### src/rtl/ctrl_isa_pkg.sv
// Shared ISA definitions for the instruction encoder.
// Contents: opcode values, 20-bit word field positions, encoder FSM state type,
// and a branch-offset range helper.
package ctrl_isa_pkg;

  localparam int OPC_W     = 4;
  localparam int REG_W     = 4;
  localparam int ALU_IMM_W = 8;
  localparam int MADDR_W   = 10;
  localparam int JIMM_W    = 12;
  localparam int LEFT_W    = 16;
  localparam int WORD_W    = 20;

  // Field positions inside inst_left
  localparam int F_HI_MSB  = 15;  // dest (LOAD/ALU) or src1 (BR/STORE)
  localparam int F_HI_LSB  = 12;
  localparam int F_MID_MSB = 11;  // src1 (ALU) or src2 (BR)
  localparam int F_MID_LSB = 8;
  localparam int F_LO_MSB  = 7;   // src2 (ALU-R)
  localparam int F_LO_LSB  = 4;

  localparam logic [3:0] OP_LOAD  = 4'b0000;
  localparam logic [3:0] OP_ADD   = 4'b0001;
  localparam logic [3:0] OP_SUB   = 4'b0010;
  localparam logic [3:0] OP_AND   = 4'b0011;
  localparam logic [3:0] OP_OR    = 4'b0100;
  localparam logic [3:0] OP_ADDI  = 4'b0101;
  localparam logic [3:0] OP_SUBI  = 4'b0110;
  localparam logic [3:0] OP_ANDI  = 4'b0111;
  localparam logic [3:0] OP_ORI   = 4'b1000;
  localparam logic [3:0] OP_BEQ   = 4'b1001;
  localparam logic [3:0] OP_BNE   = 4'b1010;
  localparam logic [3:0] OP_BLT   = 4'b1011;
  localparam logic [3:0] OP_BGE   = 4'b1100;
  localparam logic [3:0] OP_JUMP  = 4'b1101;
  localparam logic [3:0] OP_BLTU  = 4'b1110;
  localparam logic [3:0] OP_STORE = 4'b1111;

  typedef enum logic [1:0] {
    ST_IDLE = 2'b00,
    ST_RUN  = 2'b01,
    ST_DONE = 2'b10
  } enc_state_e;

  // A branch offset fits when bits [11:8] are the sign extension of bit 7
  function automatic logic branch_in_range(input logic [JIMM_W-1:0] jimm);
    return (jimm[11:8] == {4{jimm[7]}});
  endfunction

endpackage

### src/rtl/instr_field_packer.sv
// Combinational packer: opcode plus decoded fields -> 20-bit instruction word
// {opc, inst_left}. Unused inst_left bits are zero. range_err flags a branch
// whose offset does not fit the 8-bit signed field.
module instr_field_packer
  import ctrl_isa_pkg::*;
(
  input  logic [OPC_W-1:0]     opc,
  input  logic [REG_W-1:0]     reg_dest,
  input  logic [REG_W-1:0]     reg_src1,
  input  logic [REG_W-1:0]     reg_src2,
  input  logic [ALU_IMM_W-1:0] imm,
  input  logic [MADDR_W-1:0]   mem_addr,
  input  logic [JIMM_W-1:0]    jump_imm,
  output logic [WORD_W-1:0]    word,
  output logic                 range_err
);

  logic [LEFT_W-1:0] left_s;
  logic              range_err_s;

  // Select the field layout for the opcode class
  always_comb begin
    left_s      = {LEFT_W{1'b0}};
    range_err_s = 1'b0;
    case (opc)
      OP_LOAD: begin
        left_s[F_HI_MSB:F_HI_LSB] = reg_dest;
        left_s[MADDR_W-1:0]       = mem_addr;
      end
      OP_ADD, OP_SUB, OP_AND, OP_OR: begin
        left_s[F_HI_MSB:F_HI_LSB]   = reg_dest;
        left_s[F_MID_MSB:F_MID_LSB] = reg_src1;
        left_s[F_LO_MSB:F_LO_LSB]   = reg_src2;
      end
      OP_ADDI, OP_SUBI, OP_ANDI, OP_ORI: begin
        left_s[F_HI_MSB:F_HI_LSB]   = reg_dest;
        left_s[F_MID_MSB:F_MID_LSB] = reg_src1;
        left_s[ALU_IMM_W-1:0]       = imm;
      end
      OP_BEQ, OP_BNE, OP_BLT, OP_BGE, OP_BLTU: begin
        left_s[F_HI_MSB:F_HI_LSB]   = reg_src1;
        left_s[F_MID_MSB:F_MID_LSB] = reg_src2;
        left_s[7:0]                 = jump_imm[7:0];
        range_err_s                 = ~branch_in_range(jump_imm);
      end
      OP_JUMP: begin
        left_s[JIMM_W-1:0] = jump_imm;
      end
      OP_STORE: begin
        left_s[F_HI_MSB:F_HI_LSB] = reg_src1;
        left_s[MADDR_W-1:0]       = mem_addr;
      end
      default: begin
        left_s      = {LEFT_W{1'b0}};
        range_err_s = 1'b0;
      end
    endcase
  end

  assign word      = {opc, left_s};
  assign range_err = range_err_s;

endmodule

### src/rtl/instr_encoder.sv
// Instruction encoder: accepts decoded instructions over a valid/ready
// handshake, packs them and writes them to instruction memory at an
// auto-incrementing address starting from base_addr.
// Optional feature macro: ENC_CHECKSUM_EN adds csum[19:0], the XOR of all
// words written since the last start.
module instr_encoder
  import ctrl_isa_pkg::*;
#(
  parameter int N  = 3,
  parameter int M  = 15,
  parameter int J  = 9,
  parameter int K  = 7,
  parameter int L  = 11,
  parameter int AW = 10
) (
  input  logic           clk,
  input  logic           rst_n,
  input  logic           start,
  input  logic [AW-1:0]  base_addr,
  input  logic           in_valid,
  output logic           in_ready,
  input  logic           in_last,
  input  logic [N:0]     opc,
  input  logic [N:0]     reg_dest,
  input  logic [N:0]     reg_src1,
  input  logic [N:0]     reg_src2,
  input  logic [K:0]     imm,
  input  logic [J:0]     mem_addr,
  input  logic [L:0]     jump_imm,
  output logic           im_we,
  output logic [AW-1:0]  im_addr,
  output logic [M+N+1:0] im_wdata,
  output logic [AW:0]    instr_cnt,
  output logic           done,
  output logic           err
`ifdef ENC_CHECKSUM_EN
  ,
  output logic [M+N+1:0] csum
`endif
);

  enc_state_e          state_r;
  enc_state_e          state_nxt_s;
  logic [AW-1:0]       pc_r;
  logic [AW:0]         cnt_r;
  logic                err_r;
  logic                we_r;
  logic [AW-1:0]       addr_r;
  logic [M+N+1:0]      wdata_r;
  logic [M+N+1:0]      word_s;
  logic                range_err_s;
  logic                accept_s;
  logic                start_s;
  logic                pc_max_s;

  instr_field_packer u_packer (
    .opc       (opc),
    .reg_dest  (reg_dest),
    .reg_src1  (reg_src1),
    .reg_src2  (reg_src2),
    .imm       (imm),
    .mem_addr  (mem_addr),
    .jump_imm  (jump_imm),
    .word      (word_s),
    .range_err (range_err_s)
  );

  // start is only honoured from IDLE, and in IDLE no handshake can occur
  assign start_s  = start && (state_r == ST_IDLE);
  assign accept_s = in_valid && (state_r == ST_RUN);
  assign pc_max_s = (pc_r == {AW{1'b1}});

  // State register
  always_ff @(posedge clk or negedge rst_n) begin
    if (!rst_n) begin
      state_r <= ST_IDLE;
    end else begin
      state_r <= state_nxt_s;
    end
  end

  // Next-state logic: finish on last word, range error or top-of-memory write
  always_comb begin
    state_nxt_s = state_r;
    case (state_r)
      ST_IDLE: begin
        if (start_s) begin
          state_nxt_s = ST_RUN;
        end else begin
          state_nxt_s = ST_IDLE;
        end
      end
      ST_RUN: begin
        if (accept_s && (range_err_s || in_last || pc_max_s)) begin
          state_nxt_s = ST_DONE;
        end else begin
          state_nxt_s = ST_RUN;
        end
      end
      ST_DONE: state_nxt_s = ST_IDLE;
      default: state_nxt_s = ST_IDLE;
    endcase
  end

  // Write pipeline, pc, word count and sticky error
  always_ff @(posedge clk or negedge rst_n) begin
    if (!rst_n) begin
      pc_r    <= {AW{1'b0}};
      cnt_r   <= {(AW+1){1'b0}};
      err_r   <= 1'b0;
      we_r    <= 1'b0;
      addr_r  <= {AW{1'b0}};
      wdata_r <= {(M+N+2){1'b0}};
    end else begin
      we_r <= 1'b0;
      if (start_s) begin
        pc_r  <= base_addr;
        cnt_r <= {(AW+1){1'b0}};
        err_r <= 1'b0;
      end else if (accept_s) begin
        if (range_err_s) begin
          err_r <= 1'b1;
        end else begin
          we_r    <= 1'b1;
          addr_r  <= pc_r;
          wdata_r <= word_s;
          cnt_r   <= cnt_r + {{AW{1'b0}}, 1'b1};
          // The top address is written once, then the run stops without wrapping
          if (pc_max_s) begin
            err_r <= 1'b1;
          end else begin
            pc_r <= pc_r + {{(AW-1){1'b0}}, 1'b1};
          end
        end
      end
    end
  end

`ifdef ENC_CHECKSUM_EN
  logic [M+N+1:0] csum_r;

  // Running XOR of every word written since start
  always_ff @(posedge clk or negedge rst_n) begin
    if (!rst_n) begin
      csum_r <= {(M+N+2){1'b0}};
    end else if (start_s) begin
      csum_r <= {(M+N+2){1'b0}};
    end else if (accept_s && !range_err_s) begin
      csum_r <= csum_r ^ word_s;
    end
  end

  assign csum = csum_r;
`endif

  assign in_ready  = (state_r == ST_RUN);
  assign done      = (state_r == ST_DONE);
  assign err       = err_r;
  assign im_we     = we_r;
  assign im_addr   = addr_r;
  assign im_wdata  = wdata_r;
  assign instr_cnt = cnt_r;

endmodule

### config.mk
export PLATFORM = asap7
export DESIGN_NAME = instr_encoder
export DESIGN_NICKNAME = d
export VERILOG_FILES = /design/src/rtl/ctrl_isa_pkg.sv /design/src/rtl/instr_field_packer.sv /design/src/rtl/instr_encoder.sv
export SDC_FILE = /design/constraint.sdc
export NUM_CORES = 1
export LEC_CHECK = 0
export BUFFER_PORTS_ARGS = -buffer_cell BUFx2_ASAP7_75t_R
export CAP_MARGIN = 20
export CORE_MARGIN = 1
export CORE_UTILIZATION = 30
export CORNER = TC
export CTS_BUF_LIST = BUFx16f_ASAP7_75t_R
export DETAILED_ROUTE_END_ITERATION = 10
export GPL_ROUTABILITY_DRIVEN = 0
export PLACE_DENSITY = 0.57
export SYNTH_ARGS = -nofsm -noshare
export SYNTH_HDL_FRONTEND = slang
export SYNTH_HIERARCHICAL = 1
export SYNTH_MINIMUM_KEEP_SIZE = 0
export SYNTH_SLANG_ARGS = --single-unit
### constraint.sdc
# times in ps, capacitances in fF
create_clock -name clk -period 400 [get_ports clk]
set_input_delay 40 -clock clk [delete_from_list [all_inputs] [get_ports clk]]
set_output_delay 40 -clock clk [all_outputs]
set_load 0.5 [all_outputs]
==> results of run 1 <==
[worst max-delay path by stage]
stage / start / end / cells past startpoint
4_1_cts: pc_r[0]$_DFFE_PN0P_ / pc_r[4]$_DFFE_PN0P_ / 4
3_3_place_gp: opc[0] / im_addr[0]$_DFFE_PN0P_ / 7
6_report: opc[0] / im_addr[0]$_DFFE_PN0P_ / 7
5_1_grt: state_r[1]$_DFF_PN0_ / im_addr[2]$_DFFE_PN0P_ / 5
2_1_floorplan: opc[2] / im_addr[9]$_DFFE_PN0P_ / 10
3_5_place_dp: opc[0] / im_addr[4]$_DFFE_PN0P_ / 7
[worst reg2reg max path, delay by kind of cell, from the launching register on]
| kind | cells | stage delay, ps |
|---|---|---|
| flops | 1 | 86 |
| buf+inv | 3 | 133 |
| simple gates | 1 | 51 |
| compound gates | 1 | 30 |
[cell usage after synthesis, types with 6 or more instances]
master and instances:
NOR2x1 9, BUFx2 13, AO221x1 11, OA211x2 9, INVx1 63, AND5x1 6, OR2x2 9, AND3x1 15
AO22x1 8, AND2x2 39, AO32x1 7, BUFx6f 7, DFFASRHQNx1 55, OR5x1 8, AO21x1 39, NAND2x1 17
AO31x2 6, OA21x2 13, OR3x1 7
[registers in the layout (all words and copies together), names as in the netlist]
| register | count |
|---|---|
| pc_r | 10 |
| im_we | 1 |
| err | 1 |
| instr_cnt | 11 |
| im_addr | 10 |
| state_r | 2 |
| im_wdata | 20 |
[stage by stage]
step                setup WS [ps]  hold WS, ps  area [um2]
floorplan                    93.9         18.8        54.3
global placement             50.2         67.2        62.7
detailed placement           44.7         68.9        62.7
CTS                          84.1         21.9        64.4
global route                 64.7         21.8        64.4
finish                       78.1         24.3        64.4
[cells by family after synthesis]
family	count (synthesis)
flops	55
other cells	1
simple gates	123
xor+xnor	4
buf+inv	91
compound gates	110
[layer usage]
layer	track usage, %	routed length [um]
M6	0	0
M4	3.50	141
M2	15.1	489
M3	13.0	593
M5	1.24	23
M7	0	0
[final cells by class]
cell class                 instances  share of cell area [%]
timing repair buffer             111                    12.7
multi-input combinational        237                    39.7
tie                               55                    3.74
inverter                          65                    4.48
sequential                        55                    32.4
tap                               96                    4.35
clock buffer                       5                    2.49
clock inverter                     2                   0.181
[power breakdown]
group	switching (mW)	leakage, nW	internal, mW
clock network	0.0596	2.66	0.0878
logic	0.137	33.1	0.163
registers	0.0471	9.18	0.238
==> metrics.md, run 1 <==
| Metric | Value |
|---|---|
| Min-delay src | `base_addr[9]` |
| Clk Tree Root Cell | `BUFx16f` |
| Syn Inst Count | `384` |
| WHS Path Cells | `2` |
| Crit path buffers/inverters | `3` |
| Crit path DAT | `344 ps` |
| Top_reg_cell synth | `DFFASRHQNx1` |
| Worst Setup End Kind | `flip-flop` |
| Yosys warnings | `33` |
| Synthesized flop and latch total | `55` |
| Sequential Area | `20.8 um2` |
| CTS H-Tree Depth | `2` |
| Fin util | `37.9%` |
| Synth top area cells | `DFFASRHQNx1 40%, AND2x2 6.6%, AO21x1 6.6%` |
| Minimum clock period | `322 ps` |
| PwrDens | `11400 mW/mm2` |
| Sequential share of the synthesized area | `40.1%` |
| Final hold viol count | `0` |
| Finished Layout Cells | `626` |
| Global Route Usage Sum | `6.71%` |
| Die height | `15.2 um` |
| Initial Utilization | `30.5%` |
| Via/cell ratio | `6.59` |
| Largest family of logic cells by synthesized area | `compound AO/OA/AOI/OAI gates` |
| Worst r2r dst | `im_addr[0]$_DFFE_PN0P_` |
| Max Slew Vio Count | `0` |
| WL final | `1250 um` |
| Via count | `4123` |
| Post-CTS setup repair buffer count | `0` |
| CP Launch Type | `input pin` |
| CP required | `422 ps` |
| Clock buffer depth | `2` |
| R2R depth | `5` |
| Leak Pwr | `44.9 nW` |
| Post-CTS resize count | `0` |
| CTS buffer count | `5` |
| Multi-input gate area | `25.6 um2` |
| Post-synthesis simple-gate area fraction | `22.4%` |
| I/O pin count | `106` |
| Avg Inst Size Synth | `0.135 um2` |
| Core Region | `170 um2` |
| DPL Wire Length | `971 um` |
| Routed Antenna Nets | `0` |
| Antenna Cells | `0` |
| Share of layout cells above drive strength 1 | `40.2%` |
| TritonCTS clock tree | `built` |
| Initial drt markers | `201` |
| Vias in the first global route | `3916` |
| Mean routed wirelength per cell | `1.99 um` |
| Cells along the critical path | `BUFx2 > OR3x2 > AND5x1 > OR4x1 > INVx3 > BUFx3 > OA21x2` |
| Worst Clk Skew | `3.15 ps` |
| Port bufs | `105` |
| Xor and xnor fraction of the mapped netlist area | `1.23%` |
| Mapped cell area | `51.9 um2` |
| Actual slew at the worst max-slew pin | `250 ps` |
| Placed cells | `619` |
| DRC viols | `0` |
| FMAX | `3110 MHz` |
| DIE WIDTH | `15.2 um` |
| Clk sinks | `55` |
| Core Rows | `48` |
| DRT Pass-1 Iters | `4` |
| Max_cap viols | `0` |
| Max stage delay on crit path | `51 ps` |
| Most frequent cells in the layout | `105 x BUFx2, 63 x INVx1, 55 x DFFASRHQNx1, 55 x TIEHIx1` |
| Delay-heaviest family, CP | `simple AND/OR/NAND/NOR gates` |
| Crit Path Class | `in -> reg` |
| Largest net degree at the start of global routing | `56` |
| Commonest non-fill, non-tap cell in the layout | `BUFx2` |
| Fillers | `908` |
| Area Growth Syn to Fin | `24.0%` |
| Type of the worst min-delay path | `in -> reg` |
| Post-route clock period utilization | `80.5%` |
| Post-synth top area share | `40.1%` |
| Synth area leader | `DFFASRHQNx1` |
| Total power draw | `0.732 mW` |
| Peak supply drop | `2.90 mV` |
| Setup TNS | `0 ps` |
| Status | `complete, no violations` |
| Worst Hold Path EP | `pc_r[9]$_DFFE_PN0P_` |
| Hold_buf cts | `0` |
| RSZ-0062 raised after global routing | `false` |
| CP max stage cell | `OR4x1` |
| Adder-cell area share of the yosys netlist | `0%` |
| Register-to-register setup slack | `81 ps` |
| Compound-cell area share of the yosys netlist | `25.6%` |
| FFs w/ async S/R, synth | `100%` |
| CTS clk-pin slew, worst paths | `12 ps` |
| Setup Viol. Count Final | `0` |
| Die area | `230 um2` |
| Distinct cells, synth | `41` |
| First-pass GRT wire length | `1980 um` |
| Slew margin rel. | `21.9%` |
| Worst Path Max Fanout | `37` |
| Global route overflow | `0` |
| # nets final | `591` |
| Reg2reg start | `state_r[1]$_DFF_PN0_` |
| Worst skew pair latency | `42 ps` |
No activity file was read; power rests on OpenSTA's default activity.
==> run 2, diff against run 1 <==
- clock period: 400 -> 340 ps (I/O delays scaled with it)
==> run 2 against run 1 <==
Net effect:
- first-iteration DRC count down 51%
- core utilization rose by 0.63 points
- combinational power up 25%
- global-route usage barely moved
- die area is the same
- flip-flop and latch count unchanged
- worst hold slack got worse by 8.5 ps
- wire length is 0.80% higher
- total power grew 21%
- via count up 1.3%
==> metrics.md, run 2 (synthesis gave the netlist of run 1 again) <==
| Metric | Value |
|---|---|
| Global Route Usage Sum | `6.67%` |
| Hold WS | `15.8 ps` |
| Clock buffer depth | `2` |
| CTS H-Tree Depth | `2` |
| Actual slew at the worst max-slew pin | `248 ps` |
| Cells along the critical path | `OR3x4 > OR3x1 > NAND3x1 > OA211x2` |
| Minimum clock period | `287 ps` |
| Peak supply drop | `3.80 mV` |
| CTS clk-pin slew, worst paths | `13 ps` |
| Max stage delay on crit path | `78 ps` |
| Worst Setup End Kind | `flip-flop` |
| Mean routed wirelength per cell | `1.97 um` |
| Worst Clk Skew | `3.12 ps` |
| CTS buffer count | `5` |
| Global route overflow | `0` |
| M2 WL | `499 um` |
| DRT Pass-1 Iters | `4` |
| Switch share | `33.5%` |
| Slew margin rel. | `22.5%` |
| First-pass GRT wire length | `1980 um` |
| Commonest non-fill, non-tap cell in the layout | `BUFx2` |
| Hold_buf cts | `0` |
| Worst skew pair latency | `43 ps` |
| Share of layout cells above drive strength 1 | `41.2%` |
| Antenna Cells | `0` |
| Die area | `230 um2` |
| TritonCTS clock tree | `built` |
| Post-CTS resize count | `0` |
| WL final | `1260 um` |
| Type of the worst min-delay path | `in -> reg` |
| Routed Antenna Nets | `0` |
| Max_cap viols | `0` |
| Int Pwr | `0.587 mW` |
| M4 WL post-DR | `141 um` |
| DRC viols | `0` |
| Most frequent cells in the layout | `105 x BUFx2, 64 x INVx1, 55 x DFFASRHQNx1, 55 x TIEHIx1` |
| Die height | `15.2 um` |
| CP Launch Type | `flip-flop` |
| Status | `complete, no violations` |
| DPL Wire Length | `979 um` |
| CP required | `366 ps` |
| Max FFs per register | `20` |
| DIE WIDTH | `15.2 um` |
| Setup TNS | `0 ps` |
| Flop pwr share | `36.8%` |
| Worst Path Max Fanout | `10` |
| Setup Viol. Count Final | `0` |
| RSZ-0062 raised after global routing | `false` |
| Area Growth Syn to Fin | `26.0%` |
| CP max stage cell | `DFFASRHQNx1` |
| Leak Pwr | `46.6 nW` |
| Crit path DAT | `313 ps` |
| Crit path buffers/inverters | `0` |
| Via count | `4177` |
| M3 wire length | `590 um` |
| Clk Tree Root Cell | `BUFx16f` |
| Core Region | `170 um2` |
| FMAX | `3480 MHz` |
| Initial drt markers | `99` |
| Delay-heaviest family, CP | `simple AND/OR/NAND/NOR gates` |
| Port bufs | `105` |
| Largest net degree at the start of global routing | `56` |
| Clk sinks | `55` |
| Clk pwr share | `20.8%` |
| Post-CTS setup repair buffer count | `0` |
| Core Rows | `48` |
| # nets final | `601` |
| I/O pin count | `106` |
| PwrDens | `13500 mW/mm2` |
| Via/cell ratio | `6.56` |
| Comb pwr share | `42.4%` |
| Max Slew Vio Count | `0` |
| Vias in the first global route | `4035` |
| Post-route clock period utilization | `84.6%` |
| Fin util | `38.5%` |
| Final hold viol count | `0` |
| Sw Pwr | `0.296 mW` |
| Crit Path Class | `reg -> reg` |
| Initial Utilization | `30.5%` |
==> run 2: area by class of cell <==
class / count / area, um2
Clock buffer: 5 / 1.60
Inverter: 65 / 2.89
Clock inverter: 3 / 0.248
Tie cell: 55 / 2.41
Timing Repair Buffer: 121 / 9.11
Multi-Input combinational cell: 237 / 25.6
Sequential cell: 55 / 20.8
Tap cell: 96 / 2.80
Fill cell: 900 / 105
==> run 2: per-layer routing <==
| layer | global-route usage [%] | vias to the layer above | part of all wire, % |
|---|---|---|---|
| M7 | 0 | - | 0 |
| M6 | 0 | 0 | 0 |
| M5 | 1.44 | 0 | 2.1 |
| M4 | 3.61 | 36 | 11 |
| M3 | 13.0 | 248 | 47 |
| M2 | 14.6 | 2296 | 40 |
| M1 | - | 1597 | - |
==> run 2: per-stage QoR <==
stage          std cells  worst slack [ps]  total power, mW  area [um2]
4_1_cts              637              53.8            0.890        65.5
6_report             637              52.5            0.882        65.5
3_5_place_dp         629              25.6            0.707        63.6
3_3_place_gp         629              28.8            0.705        63.6
2_1_floorplan        438              39.9            0.593        54.3
5_1_grt              637              46.4            0.919        65.5
==> run 2: worst paths after layout <==
path                                           from  slack [ps]  cells past startpoint                  endpoint
min in group asynchronous                     rst_n          39                      1    im_addr[0]$_DFFE_PN0P_
max reg2reg                     pc_r[6]$_DFFE_PN0P_          53                      4       pc_r[4]$_DFFE_PN0P_
min reg2reg                instr_cnt[6]$_DFFE_PN0P_          67                      1  instr_cnt[6]$_DFFE_PN0P_
min                                    base_addr[9]          16                      2       pc_r[9]$_DFFE_PN0P_
max                             pc_r[6]$_DFFE_PN0P_          53                      4       pc_r[4]$_DFFE_PN0P_
max in group asynchronous                     rst_n         249                      1   im_wdata[8]$_DFFE_PN0P_
==> run 2: worst reg2reg max path, delay by kind of cell (launching register included) <==
kind | cells | stage delay, ps
AOI/OAI and AO/OA | 1 | 33
and+or+nand+nor | 3 | 160
DFF | 1 | 78
==> run 2: power by group through the flow <==
stage | Sequential, mW | Combinational [mW] | Clock [mW]
after floorplan | 0.322 | 0.272 | 0
after detailed placement | 0.328 | 0.379 | 0
final | 0.325 | 0.375 | 0.183
after global routing | 0.329 | 0.398 | 0.192
after global placement | 0.328 | 0.377 | 0
after CTS | 0.325 | 0.381 | 0.185
==> run 3, diff against run 2 <==
- ABC_AREA: default -> 1
- PLACE_DENSITY: 0.57 -> 0.56
- clock period: 340 -> 300 ps (I/O delays scaled with it)
==> run 3 against run 2 <==
Net effect:
- area after synthesis up 9.0%
- count of clock-buffer cells in the layout stayed put
- worst hold slack got worse by 8.0 ps
- clock skew down 0.41 ps
- register-to-register slack worse by 11 ps
- sequential power rose by 8.3%
- worst setup slack got worse by 11 ps
- die area is 7.8% higher
- synthesized cell count rose by 15%
- largest cell class unchanged
- highest routed layer unchanged
==> metrics.md, run 3 <==
| Metric | Value |
|---|---|
| Status | `complete, no violations` |
| Initial drt markers | `69` |
| Clock buffer depth | `2` |
| Synth top area cells | `DFFASRHQNx1 37%, OAI21x1 7.4%, NAND2x1 7.3%` |
| Commonest non-fill, non-tap cell in the layout | `BUFx2` |
| Post-CTS setup repair buffer count | `0` |
| RSZ-0062 raised after global routing | `false` |
| Finished Layout Cells | `708` |
| First-pass GRT wire length | `1950 um` |
| Max FFs per register | `20` |
| Crit Path Class | `reg -> reg` |
| FMAX | `3870 MHz` |
| CTS clk-pin slew, worst paths | `13 ps` |
| Most frequent cells in the layout | `105 x BUFx2, 73 x INVx1, 55 x DFFASRHQNx1, 55 x TIEHIx1, 47 x NAND2x1` |
| Die height | `15.7 um` |
| Mean routed wirelength per cell | `1.69 um` |
| Global Route Usage Sum | `6.14%` |
| CTS buffer count | `5` |
| Vias in the first global route | `4053` |
| Actual slew at the worst max-slew pin | `145 ps` |
| Worst Clk Skew | `2.71 ps` |
| Synthesized flop and latch total | `55` |
| Antenna Cells | `0` |
| Hold_buf cts | `0` |
| Yosys warnings | `33` |
| Clk Tree Root Cell | `BUFx16f` |
| Distinct cells, synth | `32` |
| Worst Setup End Kind | `flip-flop` |
| Slew margin rel. | `54.8%` |
| WHS Path Cells | `3` |
| Syn Inst Count | `440` |
| Post-synth top area share | `36.8%` |
| Leak Pwr | `50.6 nW` |
| Die area | `248 um2` |
| Setup Viol. Count Final | `0` |
| Final hold viol count | `0` |
| Routed Antenna Nets | `0` |
| Max_cap viols | `0` |
| Sequential share of the synthesized area | `36.8%` |
| Area Growth Syn to Fin | `25.8%` |
| CTS H-Tree Depth | `2` |
| Via count | `4011` |
| TritonCTS clock tree | `built` |
| DRT Pass-1 Iters | `3` |
| CP Launch Type | `flip-flop` |
| I/O pin count | `106` |
| Worst Path Max Fanout | `5` |
| Global route overflow | `0` |
| Share of layout cells above drive strength 1 | `35.4%` |
| DIE WIDTH | `15.7 um` |
| Post-route clock period utilization | `86.2%` |
| CP required | `335 ps` |
| # nets final | `670` |
| R2R depth | `7` |
| Initial Utilization | `30.7%` |
| Port bufs | `105` |
| Post-CTS resize count | `0` |
| Avg Inst Size Synth | `0.129 um2` |
| Hold WS | `7.85 ps` |
| Worst skew pair latency | `42 ps` |
| DPL Wire Length | `997 um` |
| Mapped cell area | `56.6 um2` |
| Core Region | `184 um2` |
| Count leader, synth | `INVx1` |
| Minimum clock period | `259 ps` |
| WL final | `1200 um` |
| Top_reg_cell synth | `DFFASRHQNx1` |
| Largest net degree at the start of global routing | `32` |
| DRC viols | `0` |
| Core Rows | `50` |
| PwrDens | `14800 mW/mm2` |
| Synth area leader | `DFFASRHQNx1` |
| Peak supply drop | `3.62 mV` |
| Clk sinks | `55` |
| Via/cell ratio | `5.67` |
| Max Slew Vio Count | `0` |
| Crit path DAT | `294 ps` |
| FFs w/ async S/R, synth | `100%` |
| Commonest cells post-synth | `73 x INVx1, 55 x DFFASRHQNx1, 47 x NAND2x1` |
| Type of the worst min-delay path | `in -> reg` |
| Placed cells | `702` |
## run 3: cell types whose count changed after synthesis, moves of 10 or more
cell	change
AOI21x1	+22
NAND2x2	+11
NOR2x2	+16
NAND2x1	+30
INVx1	+10
AO221x1	-11
NOR2x1	+27
OAI21x1	+33
## run 3: layout make-up
cell class              count  area [um2]
fillers                   979         113
multi-input cells         284        29.9
flip-flops and latches     55        20.8
repair buffers            127        9.75
inverters                  81        3.73
well taps                 100        2.92
tie cells                  55        2.41
clock buffers               5        1.60
clock inverters             1      0.0875
## run 3: worst paths after layout
| check | from | slack [ps] | end |
|---|---|---|---|
| max | pc_r[1]$_DFFE_PN0P_ | 41 | pc_r[5]$_DFFE_PN0P_ |
| min | base_addr[9] | 8 | pc_r[9]$_DFFE_PN0P_ |
| max reg2reg | pc_r[1]$_DFFE_PN0P_ | 41 | pc_r[5]$_DFFE_PN0P_ |
| min reg2reg | pc_r[9]$_DFFE_PN0P_ | 62 | pc_r[9]$_DFFE_PN0P_ |
| max in group asynchronous | rst_n | 201 | im_wdata[16]$_DFFE_PN0P_ |
| min in group asynchronous | rst_n | 12 | im_addr[1]$_DFFE_PN0P_ |
## run 3: cells by family after synthesis
kind of cell    share of synthesized area (%)
simple gates                             31.8
compound gates                           19.3
buf+inv                                  10.3
flops                                    36.8
xor+xnor                                 1.70
other cells                            0.0772
## run 3: power breakdown
group          leakage [nW]  switching [mW]  internal, mW  total (mW)
registers              8.87          0.0457         0.306       0.352
logic                  39.0           0.256         0.249       0.505
clock network          2.66          0.0798         0.117       0.197
## run 3: metrics by stage
step	setup TNS [ps]	total power, mW	worst slack [ps]	util [%]	cell area (um2)
after global placement	0	0.863	3.35	37.7	69.6
after detailed placement	-0.704	0.867	-0.704	37.7	69.6
after floorplan	0	0.735	13.8	-	59.0
final	0	1.05	41.3	38.6	71.3
after CTS	0	1.07	40.0	38.6	71.3
after global routing	0	1.10	29.3	38.6	71.3
## run 3: layer usage
metal | vias up | global-route usage, % | wire [um]
M1 | 1636 | - | -
M2 | 2141 | 13.9 | 500
M3 | 194 | 11.9 | 553
M4 | 40 | 2.65 | 105
M5 | 0 | 1.54 | 35
M6 | 0 | 0 | 0
M7 | - | 0 | 0
## run 3: worst max-delay path, cell delays in order, from the launching register on
cell and delay (ps):
DFFASRHQNx1 83, NOR2x2 27, NAND2x2 27, NOR2x2 23, AOI21x1 29, NOR2x2 27, NAND2x1 21, OAI21x1 12
